--- src/rtl/led_anim_pkg.sv ---
// Shared types for the LED animation sequencer: FSM states, animation modes
// and the gap counter width.
package led_anim_pkg;

   typedef enum logic [2:0] {
      ST_IDLE,
      ST_START,
      ST_RAMP,
      ST_GAP,
      ST_DONE
   } state_t;

   typedef enum logic [1:0] {
      MODE_FWD_SINGLE = 2'b00,
      MODE_FWD_LOOP   = 2'b01,
      MODE_PINGPONG   = 2'b10,
      MODE_REV_SINGLE = 2'b11
   } mode_t;

   localparam int GAP_W = 6;

endpackage

--- src/rtl/gap_counter.sv ---
// Loadable down-counter with a zero flag; stops at zero rather than wrapping.
module gap_counter
   import led_anim_pkg::*;
#(
   parameter int W = GAP_W
) (
   input  logic         clk,
   input  logic         rst,
   input  logic         load,
   input  logic [W-1:0] value,
   input  logic         en,
   output logic [W-1:0] count,
   output logic         zero
);

   always_ff @(posedge clk) begin
      if (!rst) begin
         count <= '0;
      end else if (load) begin
         count <= value;
      end else if (en && count != '0) begin
         count <= count - 1'b1;
      end
   end

   assign zero = (count == '0);

endmodule

--- src/rtl/led_sequencer.sv ---
// Steps the breathing ramp across a bank of LEDs: pulses the ramp controller,
// routes its PWM onto the selected LED, then advances per the animation mode.
module led_sequencer
   import led_anim_pkg::*;
#(
   parameter int               N_LEDS = 8,
   parameter int               IDX_W  = 3,
   parameter logic [GAP_W-1:0] GAP    = 6'd10,
   parameter int               REP_W  = 4
) (
   input  logic              clk,
   input  logic              rst,
   input  logic              go,
   input  logic              stop,
   input  logic [1:0]        mode,
   input  logic [REP_W-1:0]  repeats,
   input  logic              pwm_in,
   input  logic              ramp_done,
   output logic              ramp_start,
   output logic [N_LEDS-1:0] led_out,
   output logic [IDX_W-1:0]  cur_idx,
   output logic              busy,
   output logic              seq_done
);

   localparam logic [IDX_W-1:0] LAST_IDX = IDX_W'(N_LEDS - 1);
   localparam logic [IDX_W-1:0] PEN_IDX  = IDX_W'(N_LEDS - 2);
   localparam logic [IDX_W-1:0] ONE_IDX  = IDX_W'(1);
   localparam bit               HAS_GAP  = (GAP != '0);

   // Ramp handshake: ramp_start is a single-cycle request with no back-pressure;
   // ramp_done is a single-cycle completion pulse, honoured only in ST_RAMP.
   state_t             state;
   mode_t              mode_q;
   logic [REP_W-1:0]   reps_q;
   logic [REP_W-1:0]   rem_q;
   logic               dir_up;

   logic [GAP_W-1:0]   gap_count;
   logic               gap_zero;
   logic               gap_load;
   logic               gap_en;
   logic               do_adv;

   logic [IDX_W-1:0]   adv_idx;
   logic               adv_dir_up;
   logic               adv_finish;
   logic               pass_end;

   assign gap_load = (state == ST_RAMP) && ramp_done && !stop && HAS_GAP;
   assign gap_en   = (state == ST_GAP);
   assign do_adv   = ((state == ST_RAMP) && ramp_done && !HAS_GAP) ||
                     (gap_en && (gap_count == GAP_W'(1) || gap_zero));

   gap_counter #(.W(GAP_W)) u_gap (
      .clk   (clk),
      .rst   (rst),
      .load  (gap_load),
      .value (GAP),
      .en    (gap_en),
      .count (gap_count),
      .zero  (gap_zero)
   );

   always_comb begin
      adv_idx    = cur_idx;
      adv_dir_up = dir_up;
      adv_finish = 1'b0;
      pass_end   = 1'b0;
      case (mode_q)
         MODE_FWD_SINGLE: begin
            if (cur_idx == LAST_IDX) adv_finish = 1'b1;
            else                     adv_idx    = cur_idx + 1'b1;
         end
         MODE_REV_SINGLE: begin
            if (cur_idx == '0) adv_finish = 1'b1;
            else               adv_idx    = cur_idx - 1'b1;
         end
         MODE_FWD_LOOP: begin
            if (cur_idx == LAST_IDX) begin
               pass_end = 1'b1;
               adv_idx  = '0;
            end else begin
               adv_idx = cur_idx + 1'b1;
            end
         end
         MODE_PINGPONG: begin
            // Turn at the ends without relighting the endpoint LED.
            if (dir_up) begin
               if (cur_idx != LAST_IDX) begin
                  adv_idx = cur_idx + 1'b1;
               end else if (N_LEDS == 2) begin
                  pass_end = 1'b1;
                  adv_idx  = '0;
               end else begin
                  adv_dir_up = 1'b0;
                  adv_idx    = PEN_IDX;
               end
            end else if (cur_idx <= ONE_IDX) begin
               pass_end   = 1'b1;
               adv_idx    = '0;
               adv_dir_up = 1'b1;
            end else begin
               adv_idx = cur_idx - 1'b1;
            end
         end
         default: ;
      endcase
      if (pass_end && reps_q != '0 && rem_q == REP_W'(1)) adv_finish = 1'b1;
   end

   always_ff @(posedge clk) begin
      if (!rst) begin
         state      <= ST_IDLE;
         mode_q     <= MODE_FWD_SINGLE;
         reps_q     <= '0;
         rem_q      <= '0;
         dir_up     <= 1'b1;
         cur_idx    <= '0;
         ramp_start <= 1'b0;
         busy       <= 1'b0;
         seq_done   <= 1'b0;
      end else if (state != ST_IDLE && stop) begin
         state      <= ST_IDLE;
         ramp_start <= 1'b0;
         busy       <= 1'b0;
         seq_done   <= 1'b0;
      end else begin
         ramp_start <= 1'b0;
         seq_done   <= 1'b0;
         case (state)
            ST_IDLE: begin
               if (go && !stop) begin
                  mode_q     <= mode_t'(mode);
                  reps_q     <= repeats;
                  rem_q      <= repeats;
                  cur_idx    <= (mode == MODE_REV_SINGLE) ? LAST_IDX : '0;
                  dir_up     <= 1'b1;
                  state      <= ST_START;
                  ramp_start <= 1'b1;
                  busy       <= 1'b1;
               end
            end
            ST_START: state <= ST_RAMP;
            ST_RAMP, ST_GAP: begin
               if (do_adv) begin
                  if (adv_finish) begin
                     state    <= ST_DONE;
                     seq_done <= 1'b1;
                  end else begin
                     state      <= ST_START;
                     ramp_start <= 1'b1;
                     cur_idx    <= adv_idx;
                     dir_up     <= adv_dir_up;
                     if (pass_end && reps_q != '0) rem_q <= rem_q - 1'b1;
                  end
               end else if (state == ST_RAMP && ramp_done) begin
                  state <= ST_GAP;
               end
            end
            ST_DONE: begin
               state <= ST_IDLE;
               busy  <= 1'b0;
            end
            default: begin
               state <= ST_IDLE;
               busy  <= 1'b0;
            end
         endcase
      end
   end

   always_comb begin
      led_out = '0;
      if (state == ST_RAMP) led_out[cur_idx] = pwm_in;
   end

endmodule

--- config.mk ---
export PLATFORM = ihp-sg13g2
export DESIGN_NAME = led_sequencer
export DESIGN_NICKNAME = d
export VERILOG_FILES = /design/src/rtl/led_anim_pkg.sv /design/src/rtl/gap_counter.sv /design/src/rtl/led_sequencer.sv
export SDC_FILE = /design/constraint.sdc
export NUM_CORES = 1
export LEC_CHECK = 0
export BUFFER_PORTS_ARGS = -buffer_cell sg13g2_buf_4
export CAP_MARGIN = 10
export CORE_MARGIN = 24
export CORE_UTILIZATION = 50
export CTS_CLUSTER_SIZE = 5
export DETAILED_ROUTE_END_ITERATION = 16
export PLACE_DENSITY = 0.72
export SETUP_SLACK_MARGIN = 0.2
export SYNTH_ARGS = -nofsm -noshare
export SYNTH_HDL_FRONTEND = slang
export SYNTH_SLANG_ARGS = --single-unit
--- constraint.sdc ---
create_clock -name clk -period 1.5 [get_ports clk]
set_clock_uncertainty 0.2 [all_clocks]
set_input_delay 0.225 -clock clk [delete_from_list [all_inputs] [get_ports clk]]
set_output_delay 0.225 -clock clk [all_outputs]
set_load 0.02 [all_outputs]
==> results of run 1 <==
[flip-flops by register name, summed over array words and instances (netlist names)]
| name | count |
|---|---|
| rem_q | 4 |
| busy | 1 |
| reps_q | 4 |
| state | 3 |
| u_gap.count | 6 |
| cur_idx | 3 |
| dir_up | 1 |
| seq_done | 1 |
| mode_q | 2 |
| ramp_start | 1 |
[worst min-delay path, stage by stage]
cell and delay [ns]:
buf_4 0.06, nand2_2 0.04, a21oi_2 0.05
[cell usage in the layout (no fill, tap or decap), types with 3 or more instances in the layout]
cell            n
o21ai_1         6
nand2_2        10
or2_2           3
nor2_1         21
dfrbpq_2       13
buf_1          50
inv_1          10
dfrbpq_1       13
nand2_1        13
nor2_2         14
nand4_1         3
nand3b_1        6
a21oi_1        13
nor3_1          7
tiehi          26
nand2b_1        6
nand3_1        10
buf_2           3
a22oi_1         3
a21oi_2         8
a221oi_1        7
dlygate4sd3_1   3
buf_8          13
buf_4          25
a21o_1          8
[routing by layer]
layer	GRT usage	up-vias	part of all wire
Metal3	0.0942	88	0.42
Metal4	0.00268	0	0.068
Metal5	0	-	0
Metal2	0.155	827	0.51
Metal1	-	937	-
[final timing paths]
path | from | end | slack, ns | depth (start not counted)
setup / recovery | u_gap.count[4]$_SDFFE_PP0P_ | cur_idx[0]$_SDFFE_PN0P_ | 0.03 | 6
hold / removal | repeats[2] | reps_q[2]$_SDFFE_PN0P_ | 0.01 | 3
setup reg to reg | u_gap.count[4]$_SDFFE_PP0P_ | cur_idx[0]$_SDFFE_PN0P_ | 0.03 | 6
hold reg to reg | reps_q[3]$_SDFFE_PN0P_ | reps_q[3]$_SDFFE_PN0P_ | 0.11 | 2
[timing repair]
| item | in CTS | in global routing |
|---|---|---|
| setup buffers | 31 | 13 |
| gates resized for setup | 24 | 42 |
| setup endpoints to repair | 27 | 32 |
| pin swaps | 21 | 18 |
| hold buffers | 1 | 2 |
| endpoints found under the hold margin | 1 | 2 |
[cell families (layout without fill, tap and decap cells)]
logic type | after synthesis | in the layout
xor+xnor | 3 | 3
mux | 1 | 1
compound gates | 46 | 46
buf+inv | 14 | 108
other cells | 1 | 26
simple gates | 109 | 109
flops | 26 | 26
[layout make-up]
cell class              count  area, µm²
clock buffers               6       79.8
repair buffers             90       1120
tie cells                  26        189
clock inverters             2       10.9
multi-input cells         159       1680
inverters                  10       58.1
fillers                   219       1050
flip-flops and latches     26       1300
[power by group]
part / switching (mW) / internal [mW] / total (mW)
clock: 0.150 / 0.135 / 0.285
combinational: 0.109 / 0.0986 / 0.207
sequential: 0.0148 / 0.965 / 0.980
total: 0.274 / 1.20 / 1.47
==> impl_metrics.tcl, run 1 <==
set metrics [dict create \
    status "finished clean" \
    rsz0062_at_grt "true" \
    setup.worst_path.class "reg2reg" \
    fmax_mhz 682 \
    synth_area_leaders "dfrbpq_1 (44%), nor2_1 (8.7%), a21oi_1 (6.2%)" \
    grt_first_pass_wirelength_um 11000 \
    hold_violations 0 \
    relSlewSlack 0.910 \
    fin_area_um2 4430 \
    dp_slack_ns 0.0644 \
    synthXorXnorAreaFrac 0.0149 \
    hpwlAfterDp_um 5050 \
    cts_buffers 5 \
    ant_nets 0 \
    setup_ws_ns 0.0331 \
    vias 1852 \
    via_per_inst 5.81 \
    fp.dieH_um 124 \
    core_region_area_um2 5480 \
    metal2Wirelength_um 3740 \
    start_kind "flip-flop" \
    synth.distinct_cells 32 \
    placed_area_um2 3570 \
    row_count 19 \
    start_util 0.533 \
    final_layout_size_suffix_gt1_frac 0.320 \
    crit_arrival_ns 1.32 \
    drv_fanout 0 \
    ys_seq_area_frac 0.436 \
    final_cell_count_no_fill 319 \
    path_delay_family "simple AND/OR/NAND/NOR gates" \
    fin_util 0.809 \
    crit_buf_inv 0 \
    min_period_ns 1.47 \
    synth_top_area_share 0.436 \
    holdWs_ns 0.0101 \
    die_w_um 124 \
    wl_metal4_um 493 \
    max_cap_violations 0 \
    h-tree-depth 2 \
    power_mw 1.47 \
    grt_usage 0.0611 \
    routabilityCongestion 0.519 \
    period_share 0.978 \
    post_drt_wl_per_cell_um 22.8 \
    cts_root_buffer "buf_4" \
    setup_viol 0 \
    port_buffers 25 \
    cts_tree "done" \
    path_cells "or4_1 > nand2b_2 > nor4_2 > nand2_2 > a21o_1 > a221oi_1" \
    clk_latency_ns 0.19 \
    ys.flop_type "dfrbpq_1" \
    antenna-diode-count 0 \
    powerDensity_nw_per_um2 332 \
    synthCells 200 \
    slowest_delay_ns 0.25 \
    synth.most_common_cell "nor2_1" \
    synth_compound_area_frac 0.171 \
    cpMaxStageDelayCell "or4_1" \
    synth_common_cells "nor2_1 (35), dfrbpq_1 (26), nand2_1 (22)" \
    clockBufferDepth 2 \
    grt_overflow 0 \
    drtIter0Drc 96 \
    placedCellCount 264 \
    synth-simple-area-share 0.333 \
    antenna_found_initial 0 \
    drc 0 \
    areaGrowthSynthToFinish_pct 51.9 \
    yosys-mux-area-fraction 0.00622 \
    die_area_um2 15500 \
    ys_seq_elements 26 \
    tightest_slew_ns 0.226 \
    end_kind "flip-flop" \
    hp-class "in2reg" \
    grt_pass1_vias 1802 \
    routed_wl_um 7270 \
    p_leak_nw 103 \
    ys_warn_count 1 \
    taps 0 \
    crit_required_ns 1.35 \
    metal3WireLength_um 3040 \
    drv_slew 0 \
    syn-cell-area_um2 2920 \
    syn_avg_cell_area_um2 14.6 \
    clk_pin_slew_ns 0.05 \
    nets 330 \
    grt_max_degree 9 \
    synth_area_leader_cell "dfrbpq_1" \
    first_pass_iters 4 \
    crit_fanout 3 \
    tns_ns 0 \
    cts.sinks 26 \
    pin_count 26 \
    synth_comb_area_leader "simple AND/OR/NAND/NOR gates" \
    ir_worst_vdd_v 0.00963 \
]
Power figures use the tool's default switching activity.
==> inputs of run 2 (changes only) <==
--- a/config.mk
+++ b/config.mk
@@ -8,10 +8,10 @@
 export BUFFER_PORTS_ARGS = -buffer_cell sg13g2_buf_4
 export CAP_MARGIN = 10
 export CORE_MARGIN = 24
-export CORE_UTILIZATION = 50
+export CORE_UTILIZATION = 40
 export CTS_CLUSTER_SIZE = 5
 export DETAILED_ROUTE_END_ITERATION = 16
-export PLACE_DENSITY = 0.72
+export PLACE_DENSITY = 0.6
 export SETUP_SLACK_MARGIN = 0.2
 export SYNTH_ARGS = -nofsm -noshare
 export SYNTH_HDL_FRONTEND = slang
==> impl_metrics.tcl, run 2 (synthesized netlist as in run 1, its figures left out) <==
set metrics [dict create \
    final_layout_size_suffix_gt1_frac 0.252 \
    drtIter0Drc 137 \
    cts.sinks 26 \
    r2r_cells 12 \
    row_count 21 \
    final_common_cell "buf_1" \
    largest_reg_flops 6 \
    grt_pass1_vias 1795 \
    slowest_delay_ns 0.21 \
    antenna_found_initial 0 \
    areaGrowthSynthToFinish_pct 45.0 \
    grt_overflow 0 \
    min_period_ns 1.51 \
    reg.largest.list "u_gap.count: 6 flops, rem_q: 4 flops, reps_q: 4 flops" \
    drv_fanout 0 \
    cts_tree "done" \
    end_kind "primary output" \
    crit_buf_inv 3 \
    relSlewSlack 0.908 \
    power_mw 1.45 \
    start_kind "flip-flop" \
    ir_worst_vdd_v 0.00301 \
    die_area_um2 17800 \
    pin_count 26 \
    period_share 1.01 \
    drv_slew 0 \
    clk_pin_slew_ns 0.05 \
    metal3WireLength_um 2830 \
    antenna-diode-count 0 \
    setup.worst_path.class "reg2out" \
    port_buffers 25 \
    fp.dieH_um 133 \
    clockBufferDepth 2 \
    crit_arrival_ns 1.09 \
    start_util 0.433 \
    cts_root_buffer "buf_4" \
    hp-class "in2reg" \
    post_drt_wl_per_cell_um 20.5 \
    status "complete, but fails checks" \
    placed_area_um2 3560 \
    largest_register "u_gap.count" \
    vias 1810 \
    fmax_mhz 662 \
    crit_path_frequent_cell "buf_4" \
    cp.depth 7 \
    nets 332 \
    first_pass_iters 4 \
    core_region_area_um2 6740 \
    clk_latency_ns 0.20 \
    powerDensity_nw_per_um2 342 \
    routabilityCongestion 0.525 \
    fin_area_um2 4230 \
    ant_nets 0 \
    fin_util 0.628 \
    tightest_slew_ns 0.231 \
    grt_max_degree 9 \
    routed_wl_um 6590 \
    max_cap_violations 0 \
    via_per_inst 5.64 \
    h-tree-depth 2 \
    hold_violations 0 \
    wl_metal4_um 324 \
    rsz0062_at_grt "true" \
    grt_usage 0.0513 \
    taps 0 \
    cts_buffers 5 \
    crit_required_ns 1.07 \
    die_w_um 133 \
    p_leak_nw 182 \
    grt_first_pass_wirelength_um 10600 \
    violations "negative setup slack" \
    path_cells "buf_2 > nand2b_1 > nor2_2 > nand3_1 > buf_4 > nor2_1 > buf_4" \
    path_delay_family "simple AND/OR/NAND/NOR gates" \
    metal2Wirelength_um 3430 \
    cpMaxStageDelayCell "dfrbpq_2" \
    crit_fanout 4 \
    setup_viol 1 \
    hpwlAfterDp_um 4700 \
    setup_ws_ns -0.0115 \
    layout_common_cells "buf_1 (56), buf_4 (28), tiehi (26)" \
    holdPathStages 3 \
    drc 0 \
]
==> run 2: power by group <==
| group | switching [mW] | total, mW | internal (mW) |
|---|---|---|---|
| logic | 0.0970 | 0.178 | 0.0809 |
| clock network | 0.158 | 0.293 | 0.135 |
| registers | 0.0141 | 0.977 | 0.963 |
| total | 0.269 | 1.45 | 1.18 |
==> run 2: stage by stage <==
step / cells / hold WS (ns) / TNS [ns] / setup WS (ns)
final: 321 / 0.0151 / -0.0115 / -0.0115
after global routing: 321 / 0.0210 / -1.07 / -0.118
after CTS: 308 / 0.00368 / 0 / 0.0265
after detailed placement: 263 / 0.0935 / 0 / 0.0841
after global placement: 263 / 0.0896 / 0 / 0.111
after floorplan: 225 / 0.0757 / 0 / 0.146
==> run 2: worst paths after layout <==
| kind | slack [ns] | end | startpoint |
|---|---|---|---|
| hold / removal | 0.02 | mode_q[0]$_SDFFE_PN0P_ | mode[0] |
| setup reg to reg | 0.05 | u_gap.count[5]$_SDFFE_PP0P_ | state[1]$_SDFFE_PP0P_ |
| hold reg to reg | 0.11 | reps_q[2]$_SDFFE_PN0P_ | reps_q[2]$_SDFFE_PN0P_ |
| setup / recovery | -0.01 | led_out[2] | state[1]$_SDFFE_PP0P_ |
==> run 2: cell type report <==
type                            instances  area [µm²]
Fill cell                             360        2510
Clock buffer                            6        79.8
Tie cell                               26         189
Multi-Input combinational cell        159        1650
Sequential cell                        26        1290
Inverter                               10        58.1
Clock inverter                          2        10.9
Timing Repair Buffer                   92         954
==> run 2: timing repair <==
action / 4_1_cts / 5_1_grt
endpoints found under the hold margin: 2 / 1
hold buffers: 2 / 1
pin swaps: 22 / 18
gates resized for setup: 15 / 20
setup buffers: 35 / 12
endpoints found under the setup margin: 28 / 32
==> run 2: tightest hold or removal path, stage by stage <==
cell and delay [ns]:
buf_4 0.06, nand2_1 0.04, a21oi_1 0.06
==> run 2: per-layer routing <==
metal   share of wire  GRT usage  vias up
Metal3           0.43     0.0798       57
Metal4          0.049    0.00104        0
Metal1              -          -      940
Metal2           0.52      0.130      813
Metal5              0          0        -
==> inputs of run 3 (changes only) <==
--- a/config.mk
+++ b/config.mk
@@ -8,10 +8,10 @@
 export BUFFER_PORTS_ARGS = -buffer_cell sg13g2_buf_4
 export CAP_MARGIN = 10
 export CORE_MARGIN = 24
-export CORE_UTILIZATION = 40
+export CORE_UTILIZATION = 36
 export CTS_CLUSTER_SIZE = 5
 export DETAILED_ROUTE_END_ITERATION = 16
-export PLACE_DENSITY = 0.6
+export PLACE_DENSITY = 0.55
 export SETUP_SLACK_MARGIN = 0.2
 export SYNTH_ARGS = -nofsm -noshare
 export SYNTH_HDL_FRONTEND = slang
==> impl_metrics.tcl, run 3 (synthesized netlist as in run 1, its figures left out) <==
set metrics [dict create \
    status "complete, but fails checks" \
    violations "negative setup slack" \
    min_period_ns 1.52 \
    hold_violations 0 \
    dp_slack_ns 0.0490 \
    fp.dieH_um 138 \
    h-tree-depth 2 \
    ant_nets 0 \
    post_drt_wl_per_cell_um 21.6 \
    rr_endpoint "u_gap.count[4]$_SDFFE_PP0P_" \
    vias 1765 \
    hpwlAfterDp_um 4990 \
    wl_metal4_um 205 \
    crit_required_ns 1.39 \
    cts_buffers 5 \
    r2r_slack_ns -0.02 \
    routabilityCongestion 0.501 \
    end_kind "flip-flop" \
    metal3WireLength_um 2830 \
    placed_area_um2 3600 \
    row_count 23 \
    reg.largest.list "u_gap.count: 6 flops, rem_q: 4 flops, reps_q: 4 flops" \
    clk_latency_ns 0.20 \
    routed_wl_um 7020 \
    clockBufferDepth 2 \
    die_area_um2 19100 \
    setup.worst_path.class "reg2reg" \
    period_share 1.01 \
    relSlewSlack 0.920 \
    via_per_inst 5.43 \
    final_cell_count_no_fill 325 \
    fmax_mhz 660 \
    grt_usage 0.0487 \
    areaGrowthSynthToFinish_pct 49.7 \
    ir_worst_vdd_v 0.00325 \
    rsz0062_at_grt "true" \
    grt_pass1_vias 1764 \
    antenna_found_initial 0 \
    start_util 0.374 \
    drc 0 \
    fin_util 0.560 \
    port_buffers 25 \
    crit_fanout 4 \
    antenna-diode-count 0 \
    tightest_slew_ns 0.202 \
    final_common_cell "buf_1" \
    final_layout_size_suffix_gt1_frac 0.286 \
    largest_reg_flops 6 \
    grt_overflow 0 \
    drtIter0Drc 89 \
    die_w_um 138 \
    taps 0 \
    cts.sinks 26 \
    clk_pin_slew_ns 0.05 \
    cts_root_buffer "buf_4" \
    first_pass_iters 4 \
    pin_count 26 \
    power_mw 1.46 \
    core_region_area_um2 7800 \
    layout_common_cells "buf_1 (50), buf_4 (30), nor2_1 (26), tiehi (26), nand2_1 (19)" \
    setup_viol 3 \
    placedCellCount 269 \
    crit_arrival_ns 1.40 \
    start_kind "flip-flop" \
    metal2Wirelength_um 3980 \
    cts_tree "done" \
    powerDensity_nw_per_um2 334 \
    grt_max_degree 9 \
    nets 336 \
    setup_ws_ns -0.0160 \
    hp-class "in2reg" \
    min_from "rst" \
    fin_area_um2 4370 \
    drv_slew 0 \
    r2r_start "state[1]$_SDFFE_PP0P_" \
    r2r_cells 13 \
    hold_end "ramp_start$_SDFF_PP0_" \
    drv_fanout 0 \
    p_leak_nw 235 \
    holdPathStages 3 \
    largest_register "u_gap.count" \
    max_cap_violations 0 \
    grt_first_pass_wirelength_um 10700 \
]
[run 3: cell types whose count changed in the layout (fill, tap and decap cells not counted), sizes merged]
cell	delta
dlygate4sd3	+1
buf	+3
[run 3: what timing repair did]
item | 4_1_cts | 5_1_grt
endpoints found under the setup margin | 28 | 32
cloned | 0 | 0
hold buffers | 4 | 0
pin swaps | 19 | 23
endpoints found under the hold margin | 4 | 0
gates resized for setup | 26 | 25
setup buffers | 30 | 14
[run 3: layout make-up]
| class | instances | area, µm² |
|---|---|---|
| inverters | 10 | 58.1 |
| clock inverters | 2 | 10.9 |
| flip-flops and latches | 26 | 1290 |
| fillers | 472 | 3430 |
| clock buffers | 6 | 79.8 |
| tie cells | 26 | 189 |
| multi-input cells | 159 | 1660 |
| repair buffers | 96 | 1080 |
[run 3: worst max path at each step]
| stage | from | endpoint |
|---|---|---|
| global placement | u_gap.count[3]$_SDFFE_PN0P_ | dir_up$_SDFFE_PN1P_ |
| finish | state[1]$_SDFFE_PP0P_ | u_gap.count[4]$_SDFFE_PP0P_ |
| CTS | state[1]$_SDFFE_PP0P_ | led_out[3] |
| floorplan | cur_idx[0]$_SDFFE_PN0P_ | rem_q[3]$_SDFFE_PN0P_ |
| global route | state[1]$_SDFFE_PP0P_ | u_gap.count[4]$_SDFFE_PP0P_ |
| detailed placement | cur_idx[0]$_SDFFE_PN0P_ | cur_idx[2]$_SDFFE_PN0P_ |
[run 3: metal layers]
layer / global-route usage / share of wire / vias up
Metal3: 0.0714 / 0.40 / 38
Metal1: - / - / 955
Metal2: 0.130 / 0.57 / 772
Metal4: 0.000958 / 0.029 / 0
Metal5: 0 / 0 / -
[run 3: worst max-delay path, cell delays in order, from the launching register on]
cell      delay, ns
dfrbpq_2       0.20
buf_2          0.08
nand2b_1       0.09
nor2_2         0.10
buf_1          0.09
buf_1          0.06
buf_1          0.06
buf_1          0.06
buf_1          0.06
buf_2          0.07
nand3_1        0.10
buf_4          0.12
nand2_2        0.07
nor2_1         0.05
[run 3: through the flow]
step,setup TNS [ns],hold slack [ns]
global route,-0.814,0.0254
floorplan,0,0.0757
finish,-0.0338,0.0313
global placement,0,0.0912
detailed placement,0,0.0959
CTS,0,0.0224
[run 3: where the power goes]
part	internal (mW)	switching, mW
Clock	0.135	0.154
Combinational	0.0916	0.101
Sequential	0.964	0.0145
